<file path="src/rtl/seq_divider.sv">
// Iterative restoring divider with start/done handshake, signed mode and
// divide-by-zero / signed-overflow detection. One quotient bit per ITER cycle.
module seq_divider #(
    parameter int DIVIDEND_W = 8,
    parameter int DIVISOR_W  = 7
) (
    input  logic                  clk,
    input  logic                  reset,
    input  logic                  start,
    input  logic                  signed_mode,
    input  logic [DIVIDEND_W-1:0] dividendin,
    input  logic [DIVISOR_W-1:0]  divisorin,
    output logic                  busy,
    output logic                  done,
    output logic [DIVIDEND_W-1:0] quotient,
    output logic [DIVISOR_W-1:0]  remainder,
    output logic                  div_by_zero,
    output logic                  overflow
);

    localparam int CW = $clog2(DIVIDEND_W + 1);

    typedef enum logic [1:0] {
        S_IDLE = 2'd0,
        S_ITER = 2'd1,
        S_FIX  = 2'd2,
        S_DONE = 2'd3
    } state_t;

    state_t state_q, state_d;

    logic [CW-1:0]         cnt_q, cnt_d;
    logic [DIVISOR_W:0]    rem_q, rem_d;
    logic [DIVIDEND_W-1:0] dvd_q, dvd_d;
    logic [DIVISOR_W-1:0]  dsr_q, dsr_d;
    logic                  neg_dvd_q, neg_dvd_d;
    logic                  neg_dsr_q, neg_dsr_d;
    logic [DIVIDEND_W-1:0] quot_q, quot_d;
    logic [DIVISOR_W-1:0]  rmd_q, rmd_d;
    logic                  dz_q, dz_d;
    logic                  ov_q, ov_d;

    logic                  dz_hit_s;
    logic                  ov_hit_s;
    logic                  in_neg_dvd_s;
    logic                  in_neg_dsr_s;
    logic [DIVISOR_W+1:0]  shifted_s;
    logic [DIVISOR_W+1:0]  trial_s;

    assign in_neg_dvd_s = signed_mode & dividendin[DIVIDEND_W-1];
    assign in_neg_dsr_s = signed_mode & divisorin[DIVISOR_W-1];
    assign dz_hit_s     = (divisorin == {DIVISOR_W{1'b0}});
    assign ov_hit_s     = signed_mode
                        & (dividendin == {1'b1, {(DIVIDEND_W-1){1'b0}}})
                        & (divisorin == {DIVISOR_W{1'b1}});

    // The partial remainder never reaches the divisor, so the shifted value's MSB is 0 and trial_s MSB is the borrow.
    assign shifted_s = {rem_q, dvd_q[DIVIDEND_W-1]};
    assign trial_s   = shifted_s - {2'b00, dsr_q};

    // State register
    always_ff @(posedge clk) begin
        if (!reset) begin
            state_q <= S_IDLE;
        end else begin
            state_q <= state_d;
        end
    end

    // Next-state logic
    always_comb begin
        state_d = state_q;
        case (state_q)
            S_IDLE: begin
                if (start) begin
                    if (dz_hit_s || ov_hit_s) begin
                        state_d = S_DONE;
                    end else begin
                        state_d = S_ITER;
                    end
                end else begin
                    state_d = S_IDLE;
                end
            end
            S_ITER: begin
                if (cnt_q == CW'(1)) begin
                    state_d = S_FIX;
                end else begin
                    state_d = S_ITER;
                end
            end
            S_FIX:   state_d = S_DONE;
            S_DONE:  state_d = S_IDLE;
            default: state_d = S_IDLE;
        endcase
    end

    // Output decode from the state register
    always_comb begin
        busy = 1'b0;
        done = 1'b0;
        case (state_q)
            S_ITER:  busy = 1'b1;
            S_FIX:   busy = 1'b1;
            S_DONE:  done = 1'b1;
            default: begin
                busy = 1'b0;
                done = 1'b0;
            end
        endcase
    end

    // Datapath next-value logic: capture, shift/subtract, sign fix-up
    always_comb begin
        cnt_d     = cnt_q;
        rem_d     = rem_q;
        dvd_d     = dvd_q;
        dsr_d     = dsr_q;
        neg_dvd_d = neg_dvd_q;
        neg_dsr_d = neg_dsr_q;
        quot_d    = quot_q;
        rmd_d     = rmd_q;
        dz_d      = dz_q;
        ov_d      = ov_q;
        case (state_q)
            S_IDLE: begin
                if (start) begin
                    cnt_d     = CW'(DIVIDEND_W);
                    rem_d     = {(DIVISOR_W+1){1'b0}};
                    neg_dvd_d = in_neg_dvd_s;
                    neg_dsr_d = in_neg_dsr_s;
                    dvd_d     = in_neg_dvd_s ? ({DIVIDEND_W{1'b0}} - dividendin) : dividendin;
                    dsr_d     = in_neg_dsr_s ? ({DIVISOR_W{1'b0}} - divisorin) : divisorin;
                    if (dz_hit_s) begin
                        quot_d = {DIVIDEND_W{1'b1}};
                        rmd_d  = {DIVISOR_W{1'b0}};
                        dz_d   = 1'b1;
                        ov_d   = 1'b0;
                    end else if (ov_hit_s) begin
                        quot_d = {1'b1, {(DIVIDEND_W-1){1'b0}}};
                        rmd_d  = {DIVISOR_W{1'b0}};
                        dz_d   = 1'b0;
                        ov_d   = 1'b1;
                    end else begin
                        quot_d = quot_q;
                    end
                end else begin
                    cnt_d = cnt_q;
                end
            end
            S_ITER: begin
                cnt_d = cnt_q - CW'(1);
                if (!trial_s[DIVISOR_W+1]) begin
                    rem_d = trial_s[DIVISOR_W:0];
                    dvd_d = {dvd_q[DIVIDEND_W-2:0], 1'b1};
                end else begin
                    rem_d = shifted_s[DIVISOR_W:0];
                    dvd_d = {dvd_q[DIVIDEND_W-2:0], 1'b0};
                end
            end
            S_FIX: begin
                if (neg_dvd_q ^ neg_dsr_q) begin
                    quot_d = {DIVIDEND_W{1'b0}} - dvd_q;
                end else begin
                    quot_d = dvd_q;
                end
                if (neg_dvd_q) begin
                    rmd_d = {DIVISOR_W{1'b0}} - rem_q[DIVISOR_W-1:0];
                end else begin
                    rmd_d = rem_q[DIVISOR_W-1:0];
                end
                dz_d = 1'b0;
                ov_d = 1'b0;
            end
            S_DONE: begin
                cnt_d = cnt_q;
            end
            default: begin
                cnt_d = cnt_q;
            end
        endcase
    end

    // Datapath and result registers
    always_ff @(posedge clk) begin
        if (!reset) begin
            cnt_q     <= {CW{1'b0}};
            rem_q     <= {(DIVISOR_W+1){1'b0}};
            dvd_q     <= {DIVIDEND_W{1'b0}};
            dsr_q     <= {DIVISOR_W{1'b0}};
            neg_dvd_q <= 1'b0;
            neg_dsr_q <= 1'b0;
            quot_q    <= {DIVIDEND_W{1'b0}};
            rmd_q     <= {DIVISOR_W{1'b0}};
            dz_q      <= 1'b0;
            ov_q      <= 1'b0;
        end else begin
            cnt_q     <= cnt_d;
            rem_q     <= rem_d;
            dvd_q     <= dvd_d;
            dsr_q     <= dsr_d;
            neg_dvd_q <= neg_dvd_d;
            neg_dsr_q <= neg_dsr_d;
            quot_q    <= quot_d;
            rmd_q     <= rmd_d;
            dz_q      <= dz_d;
            ov_q      <= ov_d;
        end
    end

    assign quotient    = quot_q;
    assign remainder   = rmd_q;
    assign div_by_zero = dz_q;
    assign overflow    = ov_q;

endmodule

</file>
<file path="config.mk">
export PLATFORM = asap7
export DESIGN_NAME = seq_divider
export DESIGN_NICKNAME = d
export VERILOG_FILES = /design/src/rtl/seq_divider.sv
export SDC_FILE = /design/constraint.sdc
export NUM_CORES = 1
export LEC_CHECK = 0
export BUFFER_PORTS_ARGS = -buffer_cell BUFx4_ASAP7_75t_R
export CELL_PAD_IN_SITES_DETAIL_PLACEMENT = 1
export CELL_PAD_IN_SITES_GLOBAL_PLACEMENT = 2
export CORE_AREA = 1 1 11.7 11.9
export CORNER = TC
export CTS_BUF_LIST = BUFx8_ASAP7_75t_R
export DETAILED_ROUTE_END_ITERATION = 8
export DIE_AREA = 0 0 12.7 12.9
export PLACE_DENSITY_LB_ADDON = 0.1
export REMOVE_ABC_BUFFERS = 1
export SLEW_MARGIN = 20
export SYNTH_ARGS = -nofsm -noshare
export SYNTH_HDL_FRONTEND = slang
export SYNTH_SLANG_ARGS = --single-unit
</file>
<file path="constraint.sdc">
# times in ps, capacitances in fF
create_clock -name clk -period 450 [get_ports clk]
set_clock_uncertainty 20 [all_clocks]
set_input_delay 45 -clock clk [delete_from_list [all_inputs] [get_ports clk]]
set_output_delay 45 -clock clk [all_outputs]
set_load 10 [all_outputs]
</file>
* Yosys cells after proc, flatten, opt, wreduce, memory -nomap -nowiden *
Cells that the tools add are included.

word-level totals
  bits in read-only memories = 0
  RAM bits = 0
  memories kept = 0
  bits of input ports = 19
  word-level logic and storage cells = 73
  bits in registers = 48
  bits in latches = 0

operators by class
  reductions and logical operators = 9
  magnitude comparators = 0
  shift operators = 0
  bitwise gates (word level) = 5
  mux-type cells = 34
  $add $sub $neg = 6
  divide/modulo/power cells = 0
  multipliers = 0
  eq/ne operators = 8

operators by type and width
  operator               count
  $mux W8                8
  $pmux W8 S2            3
  $mux W7                5
  $sub A1 B8 Y8 const A  2
  $pmux W7 S2            1
  $sub A1 B7 Y7 const A  2
  $mux W1                9
  $sub A9 B7 Y9          1
  $eq A8 B8 Y1 const B   1
  $pmux W2 S4            1
  $pmux W4 S2            1
  $eq A7 B7 Y1 const B   1
  $logic_not A7 Y1       1
  $mux W2                3
  $and A1 B1 Y1          4
  $eq A2 B2 Y1 const B   2
  $eq A4 B1 Y1 const B   1
  $mux W4                1
  $pmux W1 S2            2
  $reduce_and A2 Y1      2
  $reduce_bool A2 Y1     2
  $sub A4 B1 Y4 const B  1
  $ne A3 B3 Y1 const B   1
  $reduce_and A3 Y1      1
  6 further kinds        6

* Depth between registers and ports, before layout *
Gate-level depths: netlist (run 1).

  word-level depth = 7
  depth in mapped cells = 9

* Least setup slack after synthesis (run 1) *
No wires, ideal clock.

  path kind = flip-flop to flip-flop
  from = register rem_q[0]
  to = register rem_q[3]
  required time = 409.5 ps
  clock period less this slack = 360.0 ps
  cell stages (with the launch flop) = 9
  path buffers = 1
  path slack = 90.0 ps
  data arrival time = 319.5 ps
  cells stage by stage = DFFHQNx1 > INVx1 > OA211x2 > OA31x2 > OR3x1 > XOR2x2 > BUFx6f > OR3x1 > AO32x1

on the way
  word-level cells in the longest chain between the ends = 3

ends and longest elaborated chain
  element                   line  text
  start: declaration        33    logic [DIVISOR_W:0] rem_q, rem_d;
  start signal: assignment  188   rem_q <= {(DIVISOR_W+1){1'b0}};
  start signal: assignment  199   rem_q <= rem_d;
  $sub A9 B7 Y9             59    assign trial_s = shifted_s - {2'b00, dsr_q};
  $mux W8                   153   if (!trial_s[DIVISOR_W+1]) begin
  $pmux W8 S2               125   case (state_q)

Every way passes these cells.
A chain may end at the register's enable or synchronous reset.

* Worst setup path in the final report (run 1) *
  from = register rem_q[1]
  to = register rem_q[6]

The elaborated chain is that of the path after synthesis.

==> results of run 1 <==
## report_power, final
| part | total (mW) | internal (mW) | switching [mW] |
|---|---|---|---|
| Clock | 0.0885 | 0.0415 | 0.0470 |
| Sequential | 0.154 | 0.140 | 0.0131 |
| Combinational | 0.139 | 0.0722 | 0.0667 |
## cell usage in the layout (no fill, tap or decap)
cell and instances:
AND2x2 18, AND3x1 14, AND4x1 6, AND5x1 1, AO21x1 15, AO221x1 2, AO22x1 3, AO31x2 1
AO32x1 7, AOI21x1 2, BUFx3 3, BUFx4 37, BUFx8 5, CKINVDCx5p33 1, DFFHQNx1 48, FAx1 1
INVx1 39, INVx3 2, MAJx2 1, NAND2x1 15, NOR2x1 26, NOR3x1 2, OA211x2 21, OA21x2 17
OA222x2 8, OA22x2 2, OA31x2 1, OAI21x1 9, OAI22x1 8, OR2x2 5, OR3x1 14, OR4x1 1
XNOR2x1 1, XNOR2x2 27, XOR2x2 8
## final timing paths
check	start	end	slack (ps)	cells past startpoint
worst max register to register	rem_q[1]	rem_q[6]	78	7
worst min register to register	quotient[7]	quotient[7]	48	2
worst max-delay path	rem_q[1]	rem_q[6]	78	7
worst min-delay path	divisorin[0]	dsr_q[0]	16	2
## layout make-up
cell class	instances	area [sq um]
clock buffers	5	0.875
well taps	80	2.33
fillers	740	64.6
clock inverters	3	0.467
inverters	39	1.71
flip-flops and latches	48	14.0
repair buffers	40	4.04
multi-input cells	236	26.9
## logic make-up after synthesis
| group | synth area share |
|---|---|
| AO/OA/AOI/OAI | 0.262 |
| XOR/XNOR | 0.131 |
| adder cells (fa/ha/maj) | 0.00759 |
| buffers and inverters | 0.0739 |
| flip-flops | 0.317 |
| AND/OR/NAND/NOR | 0.208 |
## per-stage QoR
step | hold slack [ps] | instances | cell area, sq um | power [mW]
final | 15.7 | 451 | 50.3 | 0.381
after global routing | 13.7 | 451 | 50.3 | 0.394
after CTS | 14.9 | 451 | 50.3 | 0.384
after detailed placement | 47.2 | 443 | 49.0 | 0.298
after global placement | 47.2 | 443 | 49.0 | 0.297
after floorplan | 28.1 | 323 | 42.6 | 0.274
## metal layers
metal / global-route usage / share of wire / up-vias
M7: 0 / 0 / -
M1: - / - / 1242
M3: 0.131 / 0.46 / 100
M4: 0.0204 / 0.057 / 17
M2: 0.171 / 0.47 / 1664
M6: 0 / 0 / 0
M5: 0.0169 / 0.018 / 0
## flip-flops by register name, summed over array words and instances (netlist names)
signal	flops
dvd_q	8
overflow	1
div_by_zero	1
dsr_q	7
cnt_q	4
remainder	7
quotient	8
state_q	2
neg_dvd_q	1
rem_q	8
neg_dsr_q	1
## worst max-delay path: stages (launching register included)
cell,delay (ps)
DFFHQNx1,70
INVx1,36
OA211x2,46
OA31x2,29
OR3x1,40
XOR2x2,63
OR2x2,32
AO32x1,23
==> results.json, run 1 <==
{
  "grt_first_pass_wirelength_mm": 1.47,
  "cts_made_buffers": 5,
  "grt_usage": 0.0697,
  "synthTopCellsByArea": "DFFHQNx1, XNOR2x2, OA211x2",
  "fin_ws_ps": 77.8,
  "synth.distinct_cells": 33,
  "fp.dieW_um": 12.7,
  "endpoint_kind": "flop",
  "drive_above_1_share": 0.423,
  "dieHeight_um": 12.9,
  "clock_sinks": 48,
  "diodes": 0,
  "start_util": 0.385,
  "ys_seq_elements": 48,
  "dominantRegCellSynth": "DFFHQNx1",
  "pre_cts_slack_ps": 69.6,
  "grt_pass1_vias": 2898,
  "drc": 0,
  "hpwl_um": 701,
  "postLayoutCoreUtil": 0.438,
  "overflow": 0,
  "ctsResizeCount": 0,
  "leakagePower_nw": 45.9,
  "synth_top_cell_area_share": 0.317,
  "cp.required_ps": 468,
  "drv_cap": 0,
  "gp_congestion": 0.561,
  "cp_max_fo": 13,
  "finalSetupViolCount": 0,
  "clk_pin_slew_ps": 19,
  "syn_to_final_growth_pct": 13.9,
  "drtPass1Iterations": 3,
  "cts_hold_buf": 0,
  "status": "finished, final reports clean",
  "fin_nets": 390,
  "vias": 3023,
  "postCtsSetupRepairBufs": 0,
  "drtIter0Drc": 50,
  "fmax_mhz": 2690,
  "timing.setup.tns_ps": 0,
  "clockBufferDepth": 2,
  "io_pins": 38,
  "viasPerCell": 6.70,
  "syn_area_per_cell_sq_um": 0.130,
  "hold_path.class": "input pin to flop",
  "grt_max_degree": 37,
  "power_density_nw_per_um2": 7570,
  "relSlewSlack": 0.637,
  "root_buffer": "BUFx8",
  "drv_slew": 0,
  "routed-wl-m3_um": 414,
  "final_hold_viol_count": 0,
  "dieArea_sq_um": 164,
  "m4_length_um": 52,
  "portBuffers": 37,
  "rsz0062_at_grt": "false",
  "rows": 40,
  "h-tree-depth": 2,
  "insertion_delay_ps": 50,
  "tritoncts": "done",
  "synth.yosys.warnings": 1,
  "finalCriticalPeriod_ps": 372,
  "synth_most_common_cell": "DFFHQNx1",
  "routed_wl_um": 906,
  "synthesis.area_sq_um": 44.2,
  "worst_ir_drop_vdd_uv": 2490,
  "period_share": 0.827,
  "yosys-top-cells-count": "DFFHQNx1, INVx1, XNOR2x2",
  "cp_data_arrival_time_ps": 390,
  "synthCells": 341,
  "m2_length_um": 422,
  "drt.antenna.violating_nets": 0,
  "wl_per_cell_um": 2.01,
  "ys_async_sr_fraction": 0,
  "yosysTopAreaCell": "DFFHQNx1",
  "crit_type": "flop to flop",
  "seq_area_frac_synth": 0.317,
  "coreArea_sq_um": 115,
  "max_slew.worst_pin.slew_ps": 116,
  "cp-start-kind": "flop"
}
Note: power is estimated with default switching activity, not from simulation.
==> run 2, diff against run 1 <==
==> constraint.sdc (replaced) <==
# times in ps, capacitances in fF
create_clock -name clk -period 370 [get_ports clk]
set_clock_uncertainty 20 [all_clocks]
set_input_delay 37 -clock clk [delete_from_list [all_inputs] [get_ports clk]]
set_output_delay 37 -clock clk [all_outputs]
set_load 10 [all_outputs]
==> run 2 against run 1 <==
Total power rose by 24%. Largest power group unchanged. Clock power increased by 24%. Highest routed layer unchanged. Register-to-register slack got worse by 63 ps. Largest cell class unchanged. First-iteration DRC count is 14% higher.
==> results.json, run 2 (same netlist as run 1, synthesis figures left out) <==
{
  "crit_type": "flop to flop",
  "io_pins": 38,
  "cp_slowest_stage_delay_ps": 64,
  "syn_to_final_growth_pct": 16.2,
  "drtIter0Drc": 57,
  "drv_cap": 0,
  "cts_made_buffers": 5,
  "n_fill_cell": 777,
  "finalCriticalPeriod_ps": 355,
  "clock_sinks": 48,
  "fmax_mhz": 2810,
  "diodes": 0,
  "slowest_stage": "DFFHQNx1",
  "relSlewSlack": 0.633,
  "period_share": 0.960,
  "grt_pass1_vias": 2943,
  "grt_usage": 0.0691,
  "postLayoutCoreUtil": 0.447,
  "rows": 40,
  "ctsResizeCount": 0,
  "cp-start-kind": "flop",
  "drv_slew": 0,
  "power_density_nw_per_um2": 9230,
  "max_slew.worst_pin.slew_ps": 117,
  "portBuffers": 37,
  "clockBufferDepth": 2,
  "multi_input_area_sq_um": 26.9,
  "final_hold_viol_count": 0,
  "cp_max_fo": 13,
  "insertion_delay_ps": 50,
  "path_common_cell": "AO32x1",
  "drt.antenna.violating_nets": 0,
  "path_cells": "XNOR2x2 > AND2x2 > AO32x1 > OR3x1 > XOR2x2 > OR2x2 > AO32x1",
  "overflow": 0,
  "drc": 0,
  "cp_data_arrival_time_ps": 373,
  "vias": 3088,
  "clk_pin_slew_ps": 20,
  "status": "finished, final reports clean",
  "holdWs_ps": 7.82,
  "endpoint_kind": "flop",
  "worst_ir_drop_vdd_uv": 2850,
  "routed_wl_um": 910,
  "cp.required_ps": 387,
  "grt_first_pass_wirelength_mm": 1.46,
  "coreArea_sq_um": 115,
  "leakagePower_nw": 48.3,
  "fin_nets": 403,
  "viasPerCell": 6.67,
  "wl_per_cell_um": 1.97,
  "h-tree-depth": 2,
  "final_common_cell": "DFFHQNx1",
  "root_buffer": "BUFx8",
  "layout_common_cells": "DFFHQNx1, INVx1, BUFx4, XNOR2x2, NOR2x1",
  "drive_above_1_share": 0.441,
  "hold_path.class": "input pin to flop",
  "crit_buf_inv": 0,
  "dieHeight_um": 12.9,
  "tritoncts": "done",
  "gp_congestion": 0.578,
  "cpLargestDelayFamily": "XOR/XNOR gates",
  "hpwl_um": 706,
  "ff_latch_area_sq_um": 14.0,
  "power.total_mw": 0.474,
  "grt_max_degree": 37,
  "cts_hold_buf": 0,
  "timing.setup.tns_ps": 0,
  "drtPass1Iterations": 4,
  "dieArea_sq_um": 164,
  "start_util": 0.385,
  "rsz0062_at_grt": "false",
  "postCtsSetupRepairBufs": 0,
  "finalSetupViolCount": 0,
  "fp.dieW_um": 12.7
}
## run 2: cell count changes in the layout (fill, tap and decap cells not counted), sizes merged
cell / previous run / this run
CKINVDC: 1 / 0
BUF: 45 / 59
INV: 41 / 40
## run 2: path summary, 6_finish.rpt
path	from	endpoint	slack, ps	cells after the start
setup / recovery	dsr_q[6]	rem_q[6]	15	7
hold / removal	divisorin[0]	dsr_q[0]	8	2
setup reg to reg	dsr_q[6]	rem_q[6]	15	7
hold reg to reg	remainder[6]	remainder[6]	46	2
## run 2: area by class of cell
| cell class | count | area share |
|---|---|---|
| multi-input cells | 236 | 0.524 |
| flip-flops and latches | 48 | 0.273 |
| repair buffers | 53 | 0.102 |
| well taps | 80 | 0.0454 |
| inverters | 39 | 0.0332 |
| clock buffers | 6 | 0.0204 |
| clock inverters | 1 | 0.00199 |
## run 2: worst reg2reg max path, stage delays in order, from the launching register on
cell	delay (ps)
DFFHQNx1	64
XNOR2x2	45
AND2x2	22
AO32x1	35
OR3x1	37
XOR2x2	62
OR2x2	34
AO32x1	23
## run 2: routing by layer
metal | vias to the layer above | routed length (um) | global-route usage
M5 | 0 | 17 | 0.0169
M1 | 1267 | - | -
M3 | 112 | 427 | 0.136
M2 | 1693 | 409 | 0.164
M6 | 0 | 0 | 0
M4 | 16 | 55 | 0.0195
M7 | - | 0 | 0
## run 2: metrics by stage
| stage | cell area, sq um | instances | setup WS (ps) |
|---|---|---|---|
| after floorplan | 42.6 | 323 | 4.70 |
| after global placement | 50.2 | 456 | 19.8 |
| after detailed placement | 50.2 | 456 | 15.7 |
| after CTS | 51.3 | 463 | 18.6 |
| after global routing | 51.3 | 463 | 5.74 |
| final | 51.3 | 463 | 14.7 |
## run 2: where the power goes
part / switching [mW] / leakage, nW / internal (mW) / total [mW]
combinational: 0.0872 / 36.1 / 0.0943 / 0.182
clock: 0.0527 / 1.56 / 0.0570 / 0.110
sequential: 0.0115 / 10.7 / 0.171 / 0.183
==> run 3, diff against run 2 <==
--- a/config.mk
+++ b/config.mk
@@ -8,12 +8,12 @@
 export BUFFER_PORTS_ARGS = -buffer_cell BUFx4_ASAP7_75t_R
 export CELL_PAD_IN_SITES_DETAIL_PLACEMENT = 1
 export CELL_PAD_IN_SITES_GLOBAL_PLACEMENT = 2
-export CORE_AREA = 1 1 11.7 11.9
+export CORE_AREA = 1 1 8.6 16.2
 export CORNER = TC
 export CTS_BUF_LIST = BUFx8_ASAP7_75t_R
 export DETAILED_ROUTE_END_ITERATION = 8
-export DIE_AREA = 0 0 12.7 12.9
-export PLACE_DENSITY_LB_ADDON = 0.1
+export DIE_AREA = 0 0 9.6 17.2
+export PLACE_DENSITY = 0.79
 export REMOVE_ABC_BUFFERS = 1
 export SLEW_MARGIN = 20
 export SYNTH_ARGS = -nofsm -noshare
==> run 3 against run 2 <==
Sequential share of layout area is 0.42 points lower. Clock power decreased by 8%. Wire length decreased by 2.1%. Cell area up 1.6%. Die area is 0.79% higher. Register-to-register slack got worse by 4 ps. Non-clock buffer count stayed put. Clock-buffer cell count shrank 1. Critical path depth unchanged. First-iteration DRC count rose by 21%.
==> results.json, run 3 (same netlist as run 1, synthesis figures left out) <==
{
  "status": "finished, final reports clean",
  "cp.depth": 7,
  "h-tree-depth": 2,
  "diodes": 0,
  "viasPerCell": 6.21,
  "dp.cells": 488,
  "finalSetupViolCount": 0,
  "routed-wl-m3_um": 471,
  "tritoncts": "done",
  "layout_common_cells": "DFFHQNx1, INVx1, BUFx4, XNOR2x2, NOR2x1",
  "period_share": 0.971,
  "m4_length_um": 51,
  "drive_above_1_share": 0.441,
  "io_pins": 38,
  "grt_pass1_vias": 3104,
  "insertion_delay_ps": 50,
  "worstHoldPathCells": 2,
  "cp-startpoint": "dsr_q[6]",
  "start_util": 0.386,
  "fin_nets": 403,
  "cts_made_buffers": 5,
  "portBuffers": 37,
  "grt_usage": 0.0692,
  "hpwl_um": 703,
  "holdWs_ps": 8.43,
  "rsz0062_at_grt": "false",
  "vias": 3075,
  "worst_ir_drop_vdd_uv": 2600,
  "cpLargestDelayFamily": "XOR/XNOR gates",
  "drtIter0Drc": 69,
  "max_slew.worst_pin.slew_ps": 124,
  "finalCriticalPeriod_ps": 359,
  "cp.required_ps": 387,
  "drc": 0,
  "r2r-start": "dsr_q[6]",
  "drtPass1Iterations": 3,
  "fp.dieW_um": 9.60,
  "coreArea_sq_um": 114,
  "routed_wl_um": 891,
  "m2_length_um": 353,
  "crit_buf_inv": 0,
  "clock_sinks": 48,
  "wl_per_cell_um": 1.80,
  "cp_data_arrival_time_ps": 376,
  "final_cell_area_sq_um": 52.1,
  "hold_path.class": "input pin to flop",
  "ctsResizeCount": 0,
  "slowest_stage": "DFFHQNx1",
  "dieArea_sq_um": 165,
  "dpl_cell_area_sq_um": 51.1,
  "timing.setup.tns_ps": 0,
  "grt_first_pass_wirelength_mm": 1.45,
  "crit_type": "flop to flop",
  "rows": 56,
  "relSlewSlack": 0.613,
  "drv_slew": 0,
  "postCtsSetupRepairBufs": 0,
  "grt_max_degree": 37,
  "drv_cap": 0,
  "clk_pin_slew_ps": 19,
  "r2r_cells": 7,
  "endpoint_kind": "flop",
  "power_density_nw_per_um2": 8910,
  "clockBufferDepth": 2,
  "syn_to_final_growth_pct": 18.0,
  "final_common_cell": "DFFHQNx1",
  "dieHeight_um": 17.2,
  "leakagePower_nw": 48.1,
  "cp-start-kind": "flop",
  "path_cells": "XNOR2x2 > AND2x2 > AO32x1 > OR3x1 > XOR2x2 > OR2x2 > AO32x1",
  "overflow": 0,
  "root_buffer": "BUFx8",
  "cp_max_fo": 13,
  "gp_congestion": 0.535,
  "path_common_cell": "AO32x1",
  "final_hold_viol_count": 0,
  "fmax_mhz": 2780,
  "cp_slowest_stage_delay_ps": 67,
  "power.total_mw": 0.465,
  "cts_hold_buf": 0,
  "hp-start": "divisorin[0]",
  "drt.antenna.violating_nets": 0,
  "instances_no_fill": 495
}
[run 3: where the power goes]
group,switching (mW),leakage (nW),internal [mW]
clock,0.0524,1.35,0.0485
combinational,0.0854,36.1,0.0944
sequential,0.0127,10.7,0.171
total,0.151,48.1,0.314
[run 3: final timing paths]
check | to | slack [ps]
max | rem_q[6] | 11
min reg2reg | remainder[6] | 48
max reg2reg | rem_q[6] | 11
min | dsr_q[0] | 8
[run 3: metal layers]
| metal | up-vias | share of wire | GRT usage |
|---|---|---|---|
| M2 | 1697 | 0.40 | 0.146 |
| M5 | 0 | 0.017 | 0.0180 |
| M4 | 12 | 0.057 | 0.0181 |
| M1 | 1267 | - | - |
| M3 | 99 | 0.53 | 0.151 |
| M6 | 0 | 0 | 0 |
| M7 | - | 0 | 0 |
[run 3: final cells by class]
type / instances / area (sq um)
well taps: 112 / 3.27
clock buffers: 5 / 0.875
repair buffers: 53 / 5.23
inverters: 39 / 1.71
flip-flops and latches: 48 / 14.0
fillers: 773 / 62.2
multi-input cells: 236 / 26.9
clock inverters: 2 / 0.146
[run 3: through the flow]
| step | utilization | worst slack [ps] |
|---|---|---|
| final | 0.456 | 10.8 |
| after global routing | 0.456 | 1.18 |
| after CTS | 0.456 | 10.4 |
| after detailed placement | 0.447 | 11.7 |
| after global placement | 0.447 | 17.4 |
| after floorplan | - | 4.70 |
